## src/rtl/thermal_pkg.sv

```systemverilog
// ----------------------------------------------------------------------------
// thermal_pkg
// Shared types and helpers for the thermal shutdown controller.
//   thermal_state_t : per-channel protection state.
//   cnt_width()     : width of the per-channel debounce/cool-down counter,
//                     wide enough to hold max(deb, cool) without wrapping.
// ----------------------------------------------------------------------------
package thermal_pkg;

    typedef enum logic [1:0] {
        IDLE     = 2'd0,
        DEBOUNCE = 2'd1,
        SHUTDOWN = 2'd2,
        COOLDOWN = 2'd3
    } thermal_state_t;

    function automatic int cnt_width(input int deb, input int cool);
        int longest;
        longest = (deb > cool) ? deb : cool;
        return $clog2(longest + 1);
    endfunction

endpackage

```

## src/rtl/thermal_channel.sv

```systemverilog
// ----------------------------------------------------------------------------
// thermal_channel
// One overheat protection channel: debounces the raw flag, asserts a
// registered shutdown after DEB_CYC consecutive high samples, holds it until
// COOL_CYC consecutive low samples (and, with LATCH_MODE=1, a clear), and
// keeps a sticky fault bit for software.
// Ports:
//   clk_i          : clock, rising edge
//   rst_i          : asynchronous active-high reset
//   overheated_i   : raw overheat flag, synchronous to clk_i
//   clear_i        : single-cycle software acknowledge
//   shut_off_o     : registered shutdown command
//   fault_sticky_o : registered, set on entry to SHUTDOWN
// ----------------------------------------------------------------------------
module thermal_channel
    import thermal_pkg::*;
#(
    parameter int DEB_CYC    = 4,
    parameter int COOL_CYC   = 16,
    parameter int LATCH_MODE = 0
) (
    input  logic clk_i,
    input  logic rst_i,
    input  logic overheated_i,
    input  logic clear_i,
    output logic shut_off_o,
    output logic fault_sticky_o
);

    localparam int               CNT_W    = cnt_width(DEB_CYC, COOL_CYC);
    localparam logic [CNT_W-1:0] DEB_LAST = CNT_W'(DEB_CYC - 1);
    localparam logic [CNT_W-1:0] COOL_MAX = CNT_W'(COOL_CYC);
    localparam logic [CNT_W-1:0] CNT_ONE  = CNT_W'(1);

    thermal_state_t   state_q, state_d;
    logic [CNT_W-1:0] cnt_q, cnt_d;
    logic             shut_q, shut_d;
    logic             sticky_q, sticky_d;

    logic             enter_shutdown;
    logic             release_by_clear;
    logic [CNT_W-1:0] cool_cnt;

    // NOTE: every signal written here gets a default first, so no path through
    // the case leaves a variable unassigned and no latch is inferred.
    always_comb begin
        state_d          = state_q;
        cnt_d            = cnt_q;
        sticky_d         = sticky_q;
        enter_shutdown   = 1'b0;
        release_by_clear = 1'b0;
        cool_cnt         = CNT_ONE;

        case (state_q)
            IDLE: begin
                cnt_d = '0;
                if (overheated_i) begin
                    if (DEB_CYC == 1) begin
                        state_d        = SHUTDOWN;
                        enter_shutdown = 1'b1;
                    end else begin
                        state_d = DEBOUNCE;
                        cnt_d   = CNT_ONE;
                    end
                end
            end

            DEBOUNCE: begin
                if (!overheated_i) begin
                    state_d = IDLE;
                    cnt_d   = '0;
                end else if (cnt_q == DEB_LAST) begin
                    state_d        = SHUTDOWN;
                    cnt_d          = '0;
                    enter_shutdown = 1'b1;
                end else begin
                    cnt_d = cnt_q + CNT_ONE;
                end
            end

            SHUTDOWN, COOLDOWN: begin
                if (overheated_i) begin
                    state_d        = SHUTDOWN;
                    cnt_d          = '0;
                    enter_shutdown = 1'b1;
                end else begin
                    // Count of consecutive low samples after this edge; the
                    // first low sample out of SHUTDOWN counts as one, so
                    // COOL_CYC=1 completes straight from SHUTDOWN.
                    if (state_q == COOLDOWN)
                        cool_cnt = (cnt_q >= COOL_MAX) ? COOL_MAX : cnt_q + CNT_ONE;
                    if (cool_cnt == COOL_MAX) begin
                        if (LATCH_MODE == 0) begin
                            state_d = IDLE;
                            cnt_d   = '0;
                        end else if (clear_i) begin
                            state_d          = IDLE;
                            cnt_d            = '0;
                            release_by_clear = 1'b1;
                        end else begin
                            // Cool-down done but latched: wait for software.
                            state_d = COOLDOWN;
                            cnt_d   = COOL_MAX;
                        end
                    end else begin
                        state_d = COOLDOWN;
                        cnt_d   = cool_cnt;
                    end
                end
            end

            default: begin
                state_d = IDLE;
                cnt_d   = '0;
            end
        endcase

        // Clear only acknowledges a fault that is no longer active; a new
        // entry into SHUTDOWN on the same edge wins.
        if ((clear_i && (state_q == IDLE || state_q == DEBOUNCE)) || release_by_clear)
            sticky_d = 1'b0;
        if (enter_shutdown)
            sticky_d = 1'b1;
    end

    assign shut_d = (state_d == SHUTDOWN) || (state_d == COOLDOWN);

    // NOTE: state registers use non-blocking assignments so every flop samples
    // the pre-edge values, independent of process evaluation order.
    always_ff @(posedge clk_i or posedge rst_i) begin
        if (rst_i) begin
            state_q  <= IDLE;
            cnt_q    <= '0;
            shut_q   <= 1'b0;
            sticky_q <= 1'b0;
        end else begin
            state_q  <= state_d;
            cnt_q    <= cnt_d;
            shut_q   <= shut_d;
            sticky_q <= sticky_d;
        end
    end

    assign shut_off_o     = shut_q;
    assign fault_sticky_o = sticky_q;

endmodule

```

## src/rtl/thermal_shutdown_ctrl.sv

```systemverilog
// ----------------------------------------------------------------------------
// thermal_shutdown_ctrl
// Multi-channel overheat protection controller. One independent
// thermal_channel per sensor, plus an OR of all shutdown commands.
// Ports:
//   clk               : clock, rising edge
//   areset            : asynchronous active-high reset
//   cpu_overheated    : per-channel raw overheat flags
//   clear             : software acknowledge, shared by all channels
//   shut_off_computer : registered per-channel shutdown command
//   fault_sticky      : registered per-channel sticky fault flag
//   any_shutdown      : OR of shut_off_computer (register-driven only)
// ----------------------------------------------------------------------------
module thermal_shutdown_ctrl
    import thermal_pkg::*;
#(
    parameter int N_CH       = 4,
    parameter int DEB_CYC    = 4,
    parameter int COOL_CYC   = 16,
    parameter int LATCH_MODE = 0
) (
    input  logic            clk,
    input  logic            areset,
    input  logic [N_CH-1:0] cpu_overheated,
    input  logic            clear,
    output logic [N_CH-1:0] shut_off_computer,
    output logic [N_CH-1:0] fault_sticky,
    output logic            any_shutdown
);

    for (genvar ch = 0; ch < N_CH; ch++) begin : g_ch
        thermal_channel #(
            .DEB_CYC    (DEB_CYC),
            .COOL_CYC   (COOL_CYC),
            .LATCH_MODE (LATCH_MODE)
        ) u_channel (
            .clk_i          (clk),
            .rst_i          (areset),
            .overheated_i   (cpu_overheated[ch]),
            .clear_i        (clear),
            .shut_off_o     (shut_off_computer[ch]),
            .fault_sticky_o (fault_sticky[ch])
        );
    end

    assign any_shutdown = |shut_off_computer;

endmodule

```

## config.mk

```make
export PLATFORM = ihp-sg13g2
export DESIGN_NAME = thermal_shutdown_ctrl
export DESIGN_NICKNAME = d
export VERILOG_FILES = /design/src/rtl/thermal_pkg.sv /design/src/rtl/thermal_channel.sv /design/src/rtl/thermal_shutdown_ctrl.sv
export SDC_FILE = /design/constraint.sdc
export NUM_CORES = 1
export LEC_CHECK = 0
export ABC_AREA = 1
export BUFFER_PORTS_ARGS = -buffer_cell sg13g2_buf_2
export CORE_ASPECT_RATIO = 0.9
export CORE_MARGIN = 24
export CORE_UTILIZATION = 29
export DETAILED_ROUTE_END_ITERATION = 8
export GPL_TIMING_DRIVEN = 0
export PLACE_DENSITY = 0.44
export SYNTH_ARGS = -nofsm -noshare
export SYNTH_HDL_FRONTEND = slang
export SYNTH_SLANG_ARGS = --single-unit
export TNS_END_PERCENT = 30
```

## constraint.sdc

```tcl
create_clock -name clk -period 1.29 [get_ports clk]
set_input_delay 0.258 -clock clk [delete_from_list [all_inputs] [get_ports clk]]
set_output_delay 0.258 -clock clk [all_outputs]
set_load 0.01 [all_outputs]
```

* Word level (Yosys, flattened, before mapping)
Cells that the tools add are included.
** Operators by class
- Reductions and logical operators :: 25
- Magnitude comparators :: 4
- Add/sub/neg operators :: 4
- Equality and inequality tests :: 28
- Mux-type cells :: 88
** Operators with widths (number)
- 5-bit two-way mux :: 32
- 5-bit case mux with 3 select lines :: 4
- 2-bit two-way mux :: 20
- 2-bit == test, second input constant :: 16
- 1-bit two-way mux :: 24
- 2-bit case mux with 3 select lines :: 4
- 5-bit by 1-bit adder with 5-bit output, second input constant :: 4
- 5-bit by 2-bit == test with 1-bit output, second input constant :: 4
- 5-bit == test, second input constant :: 4
- 5-bit >= comparator, second input constant :: 4
- 2-bit by 1-bit == test with 1-bit output, second input constant :: 4
- 2-bit zero test :: 4
- 1-bit logical OR :: 8
- 1-bit case mux with 2 select lines :: 4
- 2-bit nonzero test :: 4
- 2-bit OR reduction :: 4
- 1-bit logical AND :: 4
- 4-bit OR reduction :: 1
** Storage, ports and cells
- Output and inout port bits :: 9
- Word-level logic and storage cells :: 165
- Bits of input ports :: 7
- Flip-flop bits (word level) :: 36

* Logic depth before layout (Yosys ltp)
Gate-level depths: netlist of the first run.
- Depth after elaboration :: 11
- Mapped depth :: 7
- Depth with buffers taken out :: 7

* Hierarchy
From an unflattened synthesis of the first run, not the netlist that was laid out.
** Second synthesis, totals
- Cells, all modules :: 203
- Area total of the unflattened synthesis :: 3019.2 sq um
** By module, submodules not included
- thermal_channel at g_ch[0].u_channel ... :: seq. area each 391.9 sq um, instances 3, area an instance 747.5 sq um, cells an instance 50
- thermal_channel at g_ch[3].u_channel :: seq. area each 391.9 sq um, instances 1, area an instance 743.9 sq um, cells an instance 50
- thermal_shutdown_ctrl :: seq. area each 0.0 sq um, instances 1, area an instance 32.7 sq um, cells an instance 3

* Worst setup path after synthesis of the first run
Ideal clock, no wire load.
- Path kind :: input to register
- Start :: input port cpu_overheated[3]
- End :: register g_ch[3].u_channel.cnt_q[2]
- Buffers on the path :: 0
- Library setup time :: 0.130 ns
- Cell stages on the path :: 6
- Arrival time :: 0.619 ns
- Setup slack :: 0.541 ns
- Data required time :: 1.160 ns
- Path through :: inv_4 nor2_1 inv_2 o21ai_1 nand2_1 nor3_1
** On the way
- Word-level cells in the longest chain between the ends :: 2
- Elaborated cells on any way between the ends :: 3
- Classes of those cells :: 3 x mux
** Ends and longest elaborated chain
- from (decl) :: RTL line thermal_shutdown_ctrl.sv:24 : input logic [N_CH-1:0] cpu_overheated,
- 5-bit two-way mux, on equally long branches :: RTL line thermal_channel.sv:82, thermal_channel.sv:69
- 5-bit case mux with 3 select lines * :: RTL line thermal_channel.sv:54 : case (state_q)
- net g_ch[3].u_channel.cnt_d[2] :: RTL line thermal_channel.sv:36 : logic [CNT_W-1:0] cnt_q, cnt_d;
- to (signal assigned) :: RTL line thermal_channel.sv:138 : cnt_q <= cnt_d;
- to (decl) :: RTL line thermal_channel.sv:36
The timed path passes the listed nets; every way through them passes the cells marked *.
A chain may end at the register's enable or synchronous reset.

* Final worst setup path of the first run
- Start :: register g_ch[3].u_channel.shut_q
- End :: output port any_shutdown
** On the way
- Word-level cells in the longest chain between the ends :: 1
** Ends and longest elaborated chain
- from (decl) :: RTL line thermal_channel.sv:37 : logic shut_q, shut_d;
- from (signal assigned) :: RTL line thermal_channel.sv:139 : shut_q <= shut_d;
- 4-bit OR reduction :: RTL line thermal_shutdown_ctrl.sv:46 : assign any_shutdown = |shut_off_computer;
- to (decl) :: RTL line thermal_shutdown_ctrl.sv:28 : output logic any_shutdown
No other way between the ends.

==> impl_metrics.env, run 1 <==
export IMPL_status="finished clean"
export IMPL_finalSetupViolCount=0
export IMPL_grt_max_degree=9
export IMPL_leakage_nw=435.6
export IMPL_drv_fanout=0
export IMPL_place_ws_ps=69.60
export IMPL_setup_tns_ps=0
export IMPL_cts_setup_buffers=0
export IMPL_h_tree_depth=3
export IMPL_core_mm2=0.01016
export IMPL_synth_nets=219
export IMPL_yosysWarnings=1
export IMPL_end_kind="primary output"
export IMPL_tightest_slew_ps=240.5
export IMPL_initial_core_util_pct=29.95
export IMPL_cts_buffer_depth=2
export IMPL_cts_tree="built"
export IMPL_die_w_um=156.0
export IMPL_slew_viol_final=0
export IMPL_num_rows=25
export IMPL_hp_class="in2reg"
export IMPL_setup_ws_ps=234.4
export IMPL_num_vias=1361
export IMPL_wl_mm=5.010
export IMPL_detail_route_antenna_nets=0
export IMPL_synth_cell_types=19
export IMPL_grt_pass1_wl_mm=8.164
export IMPL_fin_crit_sh_pct=81.83
export IMPL_post_route_min_period_ps=1056
export IMPL_synthesis_area_mm2=0.003043
export IMPL_fmax_ghz=0.9474
export IMPL_p_per_area_mw_per_mm2=920.5
export IMPL_overflow=0
export IMPL_p_total_mw=3.080
export IMPL_crit_arrival_ps=800
export IMPL_synth_area_top_cells="dfrbpq_1 (52%), nand2_1 (11%), nor2_1 (4.8%)"
export IMPL_viasPerCell=5.647
export IMPL_cts_resized=0
export IMPL_io_buffer_count=15
export IMPL_critPathKind="reg2out"
export IMPL_syn_area_per_cell_um2=14.35
export IMPL_dp_hpwl_mm=3.805
export IMPL_grt_pass1_vias=1413
export IMPL_die_area_mm2=0.02264
export IMPL_globalRouteTotalUtil_pct=3.300
export IMPL_finClkSkew_ps=2.787
export IMPL_nets=250
export IMPL_drtPass1Iterations=4
export IMPL_synth_area_leader_cell="dfrbpq_1"
export IMPL_required_ps=1030
export IMPL_die_h_um=145.2
export IMPL_yosysTopAreaCellShare_pct=51.52
export IMPL_clkSinkCount=32
export IMPL_root_buffer="buf_4"
export IMPL_post_synth_inst_count=212
export IMPL_holdWs_ps=228.5
export IMPL_grt_setup_unrepaired="false"
export IMPL_yosysSeqAreaShare_pct=51.52
export IMPL_area_growth_pct=9.958
export IMPL_ys_ff_latch=32
export IMPL_detail_route_wl_per_cell_um=20.79
export IMPL_drive_gt1_share_pct=15.35
export IMPL_clkLatencyLatePin_ps=220
export IMPL_cts_buffers=9
export IMPL_slew_headroom_pct=90.41
export IMPL_cap_violations=0
export IMPL_antenna_found_initial=0
export IMPL_cts_hold_fix_buffers=0
export IMPL_well_tap_count=0
export IMPL_critPathMaxFanout=5
export IMPL_ir_worst_vdd_mv=6.092
export IMPL_ios=16
export IMPL_hold_viol_final=0
export IMPL_startpoint_type="flip-flop"
export IMPL_antenna_cells=0
export IMPL_drt_iter0_drc=49
export IMPL_routabilityCongestion=0.4651
export IMPL_clk_transition_reported_paths_ps=40
export IMPL_drc_errors=0
[placed cells by master (no fill, tap or decap)]
cell	n
a21o_1	4
a21oi_1	13
a22oi_1	4
buf_1	13
buf_2	15
buf_4	9
dfrbpq_1	32
inv_1	26
inv_2	3
inv_4	1
nand2_1	46
nand2_2	6
nand2b_1	3
nand3_1	15
nand4_1	2
nor2_1	20
nor2_2	3
nor2b_1	4
nor3_1	7
o21ai_1	9
xor2_1	6
[sequential cells by signal (all words and copies together) (netlist names)]
name                           cells
g_ch.u_channel.shut_off_o          4
g_ch.u_channel.fault_sticky_o      4
g_ch.u_channel.cnt_q              20
g_ch.u_channel.state_q             4
[power by group]
group	total, mW	switching [mW]	internal (mW)
Clock	0.492	0.237	0.255
Sequential	1.90	0.184	1.71
Combinational	0.690	0.372	0.318
Total	3.08	0.793	2.29
[critical path: stages, from the launching register on]
cell and delay, ps:
dfrbpq_1 210, inv_1 80, nand4_1 160, buf_2 130
[stage by stage]
stage / std cells / cell area, µm² / utilization, %
global placement: 227 / 3179 / 31.29
floorplan: 212 / 3043 / -
finish: 241 / 3346 / 32.93
CTS: 241 / 3346 / 32.93
detailed placement: 232 / 3215 / 31.64
global route: 241 / 3346 / 32.93
[metal layers]
layer / part of all wire [%] / track usage (%) / vias to the layer above / wire, µm
Metal3: 45 / 5.586 / 12 / 2275
Metal4: 0.66 / 0 / 0 / 33
Metal5: 0 / 0 / - / 0
Metal2: 54 / 7.823 / 593 / 2701
Metal1: - / - / 756 / -
[logic make-up after synthesis]
family	Yosys count	synth area share, %
flops	32	51.52
compound gates	30	9.656
buf+inv	38	7.633
simple gates	106	28.33
xor+xnor	6	2.862
[cell usage after synthesis]
cell	instances
inv_2	3
nand2_2	6
nand2b_1	3
nor2_2	3
nand2_1	46
nor2b_1	4
dfrbpq_1	32
buf_1	8
inv_1	26
nor3_1	7
a21oi_1	13
nor2_1	20
o21ai_1	9
a22oi_1	4
inv_4	1
nand4_1	2
a21o_1	4
nand3_1	15
xor2_1	6
[final timing paths]
check / start / endpoint / slack [ps] / depth (start not counted)
max: g_ch[3].u_channel.shut_off_o$_DFF_PP0_ / any_shutdown / 230 / 3
min: cpu_overheated[0] / g_ch[0].u_channel.fault_sticky_o$_DFFE_PP0P_ / 230 / 3
max reg2reg: g_ch[2].u_channel.cnt_q[0]$_DFF_PP0_ / g_ch[2].u_channel.shut_off_o$_DFF_PP0_ / 440 / 6
min reg2reg: g_ch[3].u_channel.fault_sticky_o$_DFFE_PP0P_ / g_ch[3].u_channel.fault_sticky_o$_DFFE_PP0P_ / 290 / 2
max in group asynchronous: areset / g_ch[2].u_channel.cnt_q[1]$_DFF_PP0_ / 320 / 5
min in group asynchronous: areset / g_ch[0].u_channel.shut_off_o$_DFF_PP0_ / 400 / 3
[area by class of cell]
| cell class | count | area [µm²] |
|---|---|---|
| fill | 689 | 6815 |
| sequential | 32 | 1568 |
| multi-input combinational | 142 | 1243 |
| inverter | 30 | 174.2 |
| timing repair buffer | 20 | 172.4 |
| clock buffer | 9 | 130.6 |
| buffer | 8 | 58.06 |
No activity file was read; power rests on OpenSTA's default activity.
==> run 2, diff against run 1 <==
--- a/config.mk
+++ b/config.mk
@@ -5,7 +5,7 @@
 export SDC_FILE = /design/constraint.sdc
 export NUM_CORES = 1
 export LEC_CHECK = 0
-export ABC_AREA = 1
+export ABC_AREA = 0
 export BUFFER_PORTS_ARGS = -buffer_cell sg13g2_buf_2
 export CORE_ASPECT_RATIO = 0.9
 export CORE_MARGIN = 24
==> constraint.sdc (replaced) <==
create_clock -name clk -period 1 [get_ports clk]
set_input_delay 0.2 -clock clk [delete_from_list [all_inputs] [get_ports clk]]
set_output_delay 0.2 -clock clk [all_outputs]
set_load 0.01 [all_outputs]
==> run 2 against run 1 <==
Against the previous run:
- utilization increased by 0.71 points
- register-to-register slack got worse by 360 ps
- flip-flop and latch count unchanged
- combinational power decreased by 68%
- worst setup slack got worse by 220 ps
- largest cell class unchanged
- largest power group unchanged
==> impl_metrics.env, run 2 <==
export IMPL_leakage_nw=432.6
export IMPL_crit_chain="buf_8, or4_1, buf_2"
export IMPL_critPathTopFamily="simple AND/OR/NAND/NOR gates"
export IMPL_p_per_area_mw_per_mm2=788.8
export IMPL_globalRouteTotalUtil_pct=3.376
export IMPL_largest_reg_flops=20
export IMPL_yosysWarnings=1
export IMPL_critPathKind="reg2out"
export IMPL_num_rows=25
export IMPL_drive_gt1_share_pct=18.14
export IMPL_ir_worst_vdd_mv=12.12
export IMPL_drv_fanout=0
export IMPL_p_seq_share_pct=68.6
export IMPL_tightest_slew_ps=244.4
export IMPL_die_w_um=156.0
export IMPL_switching_share_pct=17.49
export IMPL_hp_class="in2reg"
export IMPL_yosysTopAreaCellShare_pct=51.49
export IMPL_slew_viol_final=0
export IMPL_finClkSkew_ps=4.186
export IMPL_clkSinkCount=32
export IMPL_p_total_mw=2.708
export IMPL_ios=16
export IMPL_slowest_delay_ps=200
export IMPL_viasPerCell=6.293
export IMPL_synth_cell_types=27
export IMPL_initial_core_util_pct=29.83
export IMPL_slowest_stage="or4_1"
export IMPL_drc_errors=0
export IMPL_h_tree_depth=3
export IMPL_synth_common_cells="dfrbpq_1 (32), nand2_1 (19), o21ai_1 (16)"
export IMPL_register_area_mm2=0.001571
export IMPL_cts_hold_fix_buffers=0
export IMPL_grt_setup_unrepaired="true"
export IMPL_grt_pass1_wl_mm=8.517
export IMPL_post_synth_inst_count=180
export IMPL_cts_buffers=9
export IMPL_fmax_ghz=1.017
export IMPL_wl_metal2_mm=2.816
export IMPL_num_vias=1353
export IMPL_crit_buf_inv=2
export IMPL_core_mm2=0.01021
export IMPL_combPwrFrac_pct=8.3
export IMPL_p_sw_mw=0.4737
export IMPL_wl_mm=5.239
export IMPL_required_ps=800
export IMPL_io_buffer_count=15
export IMPL_place_ws_ps=-163.0
export IMPL_post_synth_top_count_cell="dfrbpq_1"
export IMPL_cap_violations=0
export IMPL_startpoint_type="flip-flop"
export IMPL_end_kind="primary output"
export IMPL_die_area_mm2=0.02265
export IMPL_wl_metal3_mm=2.306
export IMPL_nets=224
export IMPL_synth_nets=187
export IMPL_clkLatencyLatePin_ps=220
export IMPL_antenna_cells=0
export IMPL_clk_transition_reported_paths_ps=40
export IMPL_die_h_um=145.2
export IMPL_grt_pass1_vias=1404
export IMPL_crit_arrival_ps=780
export IMPL_post_route_min_period_ps=983.4
export IMPL_ys_ff_latch=32
export IMPL_finalSetupViolCount=0
export IMPL_synth_area_leader_cell="dfrbpq_1"
export IMPL_multi_input_area_mm2=0.001370
export IMPL_antenna_found_initial=0
export IMPL_detail_route_wl_per_cell_um=24.37
export IMPL_synth_area_top_cells="dfrbpq_1 (51%), o21ai_1 (4.8%), xnor2_1 (4.8%)"
export IMPL_cts_buffer_depth=2
export IMPL_synthesis_area_mm2=0.003045
export IMPL_cts_tree="built"
export IMPL_status="finished clean"
export IMPL_root_buffer="buf_4"
export IMPL_final_cell_area_mm2=0.003433
export IMPL_well_tap_count=0
export IMPL_route_metal4_wl_um=103
export IMPL_ys_flop_type="dfrbpq_1"
export IMPL_yosysSeqAreaShare_pct=51.49
export IMPL_grt_max_degree=9
export IMPL_nFillCells=685
export IMPL_slew_headroom_pct=90.25
export IMPL_dp_hpwl_mm=3.854
export IMPL_syn_area_per_cell_um2=16.91
export IMPL_hold_viol_final=0
export IMPL_top_register="g_ch.u_channel.cnt_q"
export IMPL_drtPass1Iterations=4
export IMPL_drt_iter0_drc=72
export IMPL_place_area_mm2=0.003246
export IMPL_setup_tns_ps=0
export IMPL_final_common_cell="dfrbpq_1"
export IMPL_routabilityCongestion=0.4876
export IMPL_setup_ws_ps=16.56
export IMPL_fin_crit_sh_pct=98.34
export IMPL_p_clk_share_pct=23.1
export IMPL_overflow=0
export IMPL_layout_common_cells="dfrbpq_1 (30), nand2_1 (19), buf_2 (18)"
export IMPL_area_growth_pct=12.75
export IMPL_p_int_mw=2.234
export IMPL_critPathMaxFanout=2
export IMPL_detail_route_antenna_nets=0
## run 2: cell type report
type,count,area share (%)
inverters,9,1.427
plain buffers,8,1.691
flip-flops and latches,32,45.77
clock buffers,9,3.806
multi-input cells,131,39.90
repair buffers,26,7.400
## run 2: kinds of logic after synthesis
logic type,share of synthesized area (%)
compound gates,12.63
xor+xnor,7.152
buf+inv,3.516
flops,51.49
simple gates,25.21
## run 2: per-layer routing
layer   vias up  global-route usage [%]  part of all wire, %
Metal1      726                       -                    -
Metal2      603                   8.200                   54
Metal3       21                   5.555                   44
Metal4        3                       0                  2.0
Metal5        -                       0                 0.23
## run 2: repair_timing
item,in CTS,in global routing
gates resized for setup,8,2
setup endpoints to repair,1,6
setup buffers,2,0
pin swaps,1,0
gates cloned,0,0
## run 2: final timing paths
path / startpoint / end / slack [ps] / depth (start not counted)
min: cpu_overheated[2] / g_ch[2].u_channel.state_q[0]$_DFF_PP0_ / 140 / 2
max: g_ch[1].u_channel.shut_off_o$_DFF_PP0_ / any_shutdown / 20 / 3
min in group asynchronous: areset / g_ch[1].u_channel.shut_off_o$_DFF_PP0_ / 330 / 3
max in group asynchronous: areset / g_ch[3].u_channel.cnt_q[4]$_DFF_PP0_ / 90 / 5
min reg2reg: g_ch[2].u_channel.fault_sticky_o$_DFFE_PP0P_ / g_ch[2].u_channel.fault_sticky_o$_DFFE_PP0P_ / 300 / 2
max reg2reg: g_ch[1].u_channel.shut_off_o$_DFF_PP0_ / g_ch[1].u_channel.cnt_q[1]$_DFF_PP0_ / 80 / 6
## run 2: power groups by stage
stage	Clock, mW	Combinational (mW)	Sequential (mW)
after detailed placement	0	0.216	1.88
final	0.625	0.224	1.86
after global routing	0.705	0.253	1.87
after global placement	0	0.196	1.88
after CTS	0.649	0.225	1.86
after floorplan	0	0.143	1.86
## run 2: metrics by stage
stage / hold WS (ps) / cells / util [%]
2_1_floorplan: 267.9 / 180 / -
3_3_place_gp: 283.1 / 195 / 31.16
3_5_place_dp: 292.5 / 204 / 31.80
4_1_cts: 130.0 / 215 / 33.60
5_1_grt: 140.9 / 215 / 33.64
6_report: 143.7 / 215 / 33.64
==> run 3, diff against run 2 <==
==> constraint.sdc (replaced) <==
create_clock -name clk -period 1.2 [get_ports clk]
set_input_delay 0.24 -clock clk [delete_from_list [all_inputs] [get_ports clk]]
set_output_delay 0.24 -clock clk [all_outputs]
set_load 0.01 [all_outputs]
==> run 3 against run 2 <==
Against the previous run:
- sequential power is 17% lower
- non-clock buffer count shrank 2
- cell count down 0.93%
- first-iteration DRC count down 8.3%
- routed wire length is 0.29% lower
- cell area shrank 1.6%
- clock power fell by 17%
- clock-buffer cell count stayed put
- largest power group unchanged
- die area stayed put
- flip-flop and latch count stayed put
- register-to-register slack gained 180 ps
==> impl_metrics.env, run 3 (synthesis gave the netlist of run 2 again) <==
export IMPL_finClkSkew_ps=4.712
export IMPL_cap_violations=0
export IMPL_detail_route_wl_per_cell_um=24.53
export IMPL_cts_buffers=9
export IMPL_dp_cells=204
export IMPL_ir_worst_vdd_mv=10.65
export IMPL_well_tap_count=0
export IMPL_critPathKind="reg2out"
export IMPL_finalSetupViolCount=0
export IMPL_detail_route_antenna_nets=0
export IMPL_overflow=0
export IMPL_cts_resized=0
export IMPL_drc_errors=0
export IMPL_clk_transition_reported_paths_ps=40
export IMPL_tightest_slew_ps=255.1
export IMPL_die_w_um=156.0
export IMPL_combPwrFrac_pct=8.0
export IMPL_initial_core_util_pct=29.83
export IMPL_required_ps=960
export IMPL_die_area_mm2=0.02265
export IMPL_grt_max_degree=9
export IMPL_fin_crit_sh_pct=93.01
export IMPL_p_total_mw=2.246
export IMPL_r2r_end="g_ch[3].u_channel.cnt_q[2]$_DFF_PP0_"
export IMPL_hp_class="in2reg"
export IMPL_drive_gt1_share_pct=15.02
export IMPL_grt_setup_unrepaired="false"
export IMPL_viasPerCell=6.286
export IMPL_register_area_mm2=0.001568
export IMPL_wl_mm=5.224
export IMPL_io_buffer_count=15
export IMPL_hold_viol_final=0
export IMPL_grt_pass1_wl_mm=8.431
export IMPL_antenna_cells=0
export IMPL_switching_share_pct=17.44
export IMPL_layout_common_cells="dfrbpq_1 (32), nand2_1 (19), buf_1 (17)"
export IMPL_globalRouteTotalUtil_pct=3.341
export IMPL_cts_tree="built"
export IMPL_p_per_area_mw_per_mm2=665.2
export IMPL_die_h_um=145.2
export IMPL_status="finished clean"
export IMPL_area_growth_pct=10.91
export IMPL_h_tree_depth=3
export IMPL_nFillCells=686
export IMPL_drv_fanout=0
export IMPL_routabilityCongestion=0.4876
export IMPL_cts_setup_buffers=0
export IMPL_drtPass1Iterations=4
export IMPL_place_area_mm2=0.003246
export IMPL_setup_ws_ps=83.86
export IMPL_rrSetupSlack_ps=260
export IMPL_final_cells=213
export IMPL_top_register="g_ch.u_channel.cnt_q"
export IMPL_critPathMaxFanout=8
export IMPL_place_ws_ps=-3.030
export IMPL_slew_headroom_pct=89.83
export IMPL_final_cell_area_mm2=0.003377
export IMPL_end_kind="primary output"
export IMPL_r2r_start="g_ch[3].u_channel.shut_off_o$_DFF_PP0_"
export IMPL_post_route_min_period_ps=1116
export IMPL_dp_hpwl_mm=3.854
export IMPL_core_mm2=0.01021
export IMPL_antenna_found_initial=0
export IMPL_startpoint_type="flip-flop"
export IMPL_drt_iter0_drc=66
export IMPL_p_seq_share_pct=68.9
export IMPL_slew_viol_final=0
export IMPL_holdWs_ps=183.7
export IMPL_root_buffer="buf_4"
export IMPL_reg2regPathDepth=5
export IMPL_crit_end="any_shutdown"
export IMPL_final_common_cell="dfrbpq_1"
export IMPL_p_clk_share_pct=23.1
export IMPL_crit_arrival_ps=880
export IMPL_hp_start="cpu_overheated[2]"
export IMPL_largest_reg_flops=20
export IMPL_crit_start="g_ch[3].u_channel.shut_off_o$_DFF_PP0_"
export IMPL_num_rows=25
export IMPL_ios=16
export IMPL_clkLatencyLatePin_ps=220
export IMPL_cts_buffer_depth=2
export IMPL_cts_hold_fix_buffers=0
export IMPL_leakage_nw=435.2
export IMPL_p_int_mw=1.854
export IMPL_p_sw_mw=0.3917
export IMPL_num_vias=1339
export IMPL_clkSinkCount=32
export IMPL_nets=222
export IMPL_fmax_ghz=0.8959
export IMPL_grt_pass1_vias=1395
export IMPL_multi_input_area_mm2=0.001370
-- run 3: cell types whose count changed in the layout (fill, tap and decap cells not counted), sizes merged --
cell  before  now
buf       43   41
-- run 3: per-layer routing --
layer / vias to the layer above / GRT usage, % / wire length, µm
Metal5: - / 0 / 0
Metal4: 0 / 0 / 29
Metal3: 12 / 5.508 / 2302
Metal2: 609 / 8.101 / 2892
Metal1: 718 / - / -
-- run 3: how the worst min path moves through the flow --
stage	end	slack (ps)	cells after the start
2_1_floorplan	g_ch[2].u_channel.fault_sticky_o$_DFFE_PP0P_	270	2
3_3_place_gp	g_ch[2].u_channel.fault_sticky_o$_DFFE_PP0P_	280	2
3_5_place_dp	g_ch[2].u_channel.fault_sticky_o$_DFFE_PP0P_	290	2
4_1_cts	g_ch[2].u_channel.state_q[0]$_DFF_PP0_	170	2
5_1_grt	g_ch[2].u_channel.state_q[0]$_DFF_PP0_	180	2
6_report	g_ch[2].u_channel.state_q[0]$_DFF_PP0_	180	2
-- run 3: power by group through the flow --
stage                     sequential (mW)  combinational, mW  clock [mW]
final                                1.55              0.180       0.519
after global routing                 1.55              0.202       0.588
after CTS                            1.55              0.181       0.541
after detailed placement             1.56              0.180           0
after global placement               1.57              0.164           0
after floorplan                      1.55              0.119           0
-- run 3: stage by stage --
step / util, % / TNS (ps)
finish: 33.08 / 0
global route: 33.08 / 0
CTS: 33.08 / 0
detailed placement: 31.80 / -16.79
global placement: 31.16 / -3889
floorplan: - / 0
-- run 3: final cells by class --
type | count | share of cell area, %
Buffer | 8 | 1.720
Clock buffer | 9 | 3.869
Inverter | 9 | 1.451
Multi-Input combinational cell | 131 | 40.57
Sequential cell | 32 | 46.43
Timing Repair Buffer | 24 | 5.965
-- run 3: critical path: stages (launching register included) --
cell,delay [ps]
dfrbpq_1,180
buf_1,150
or4_1,230
buf_2,100
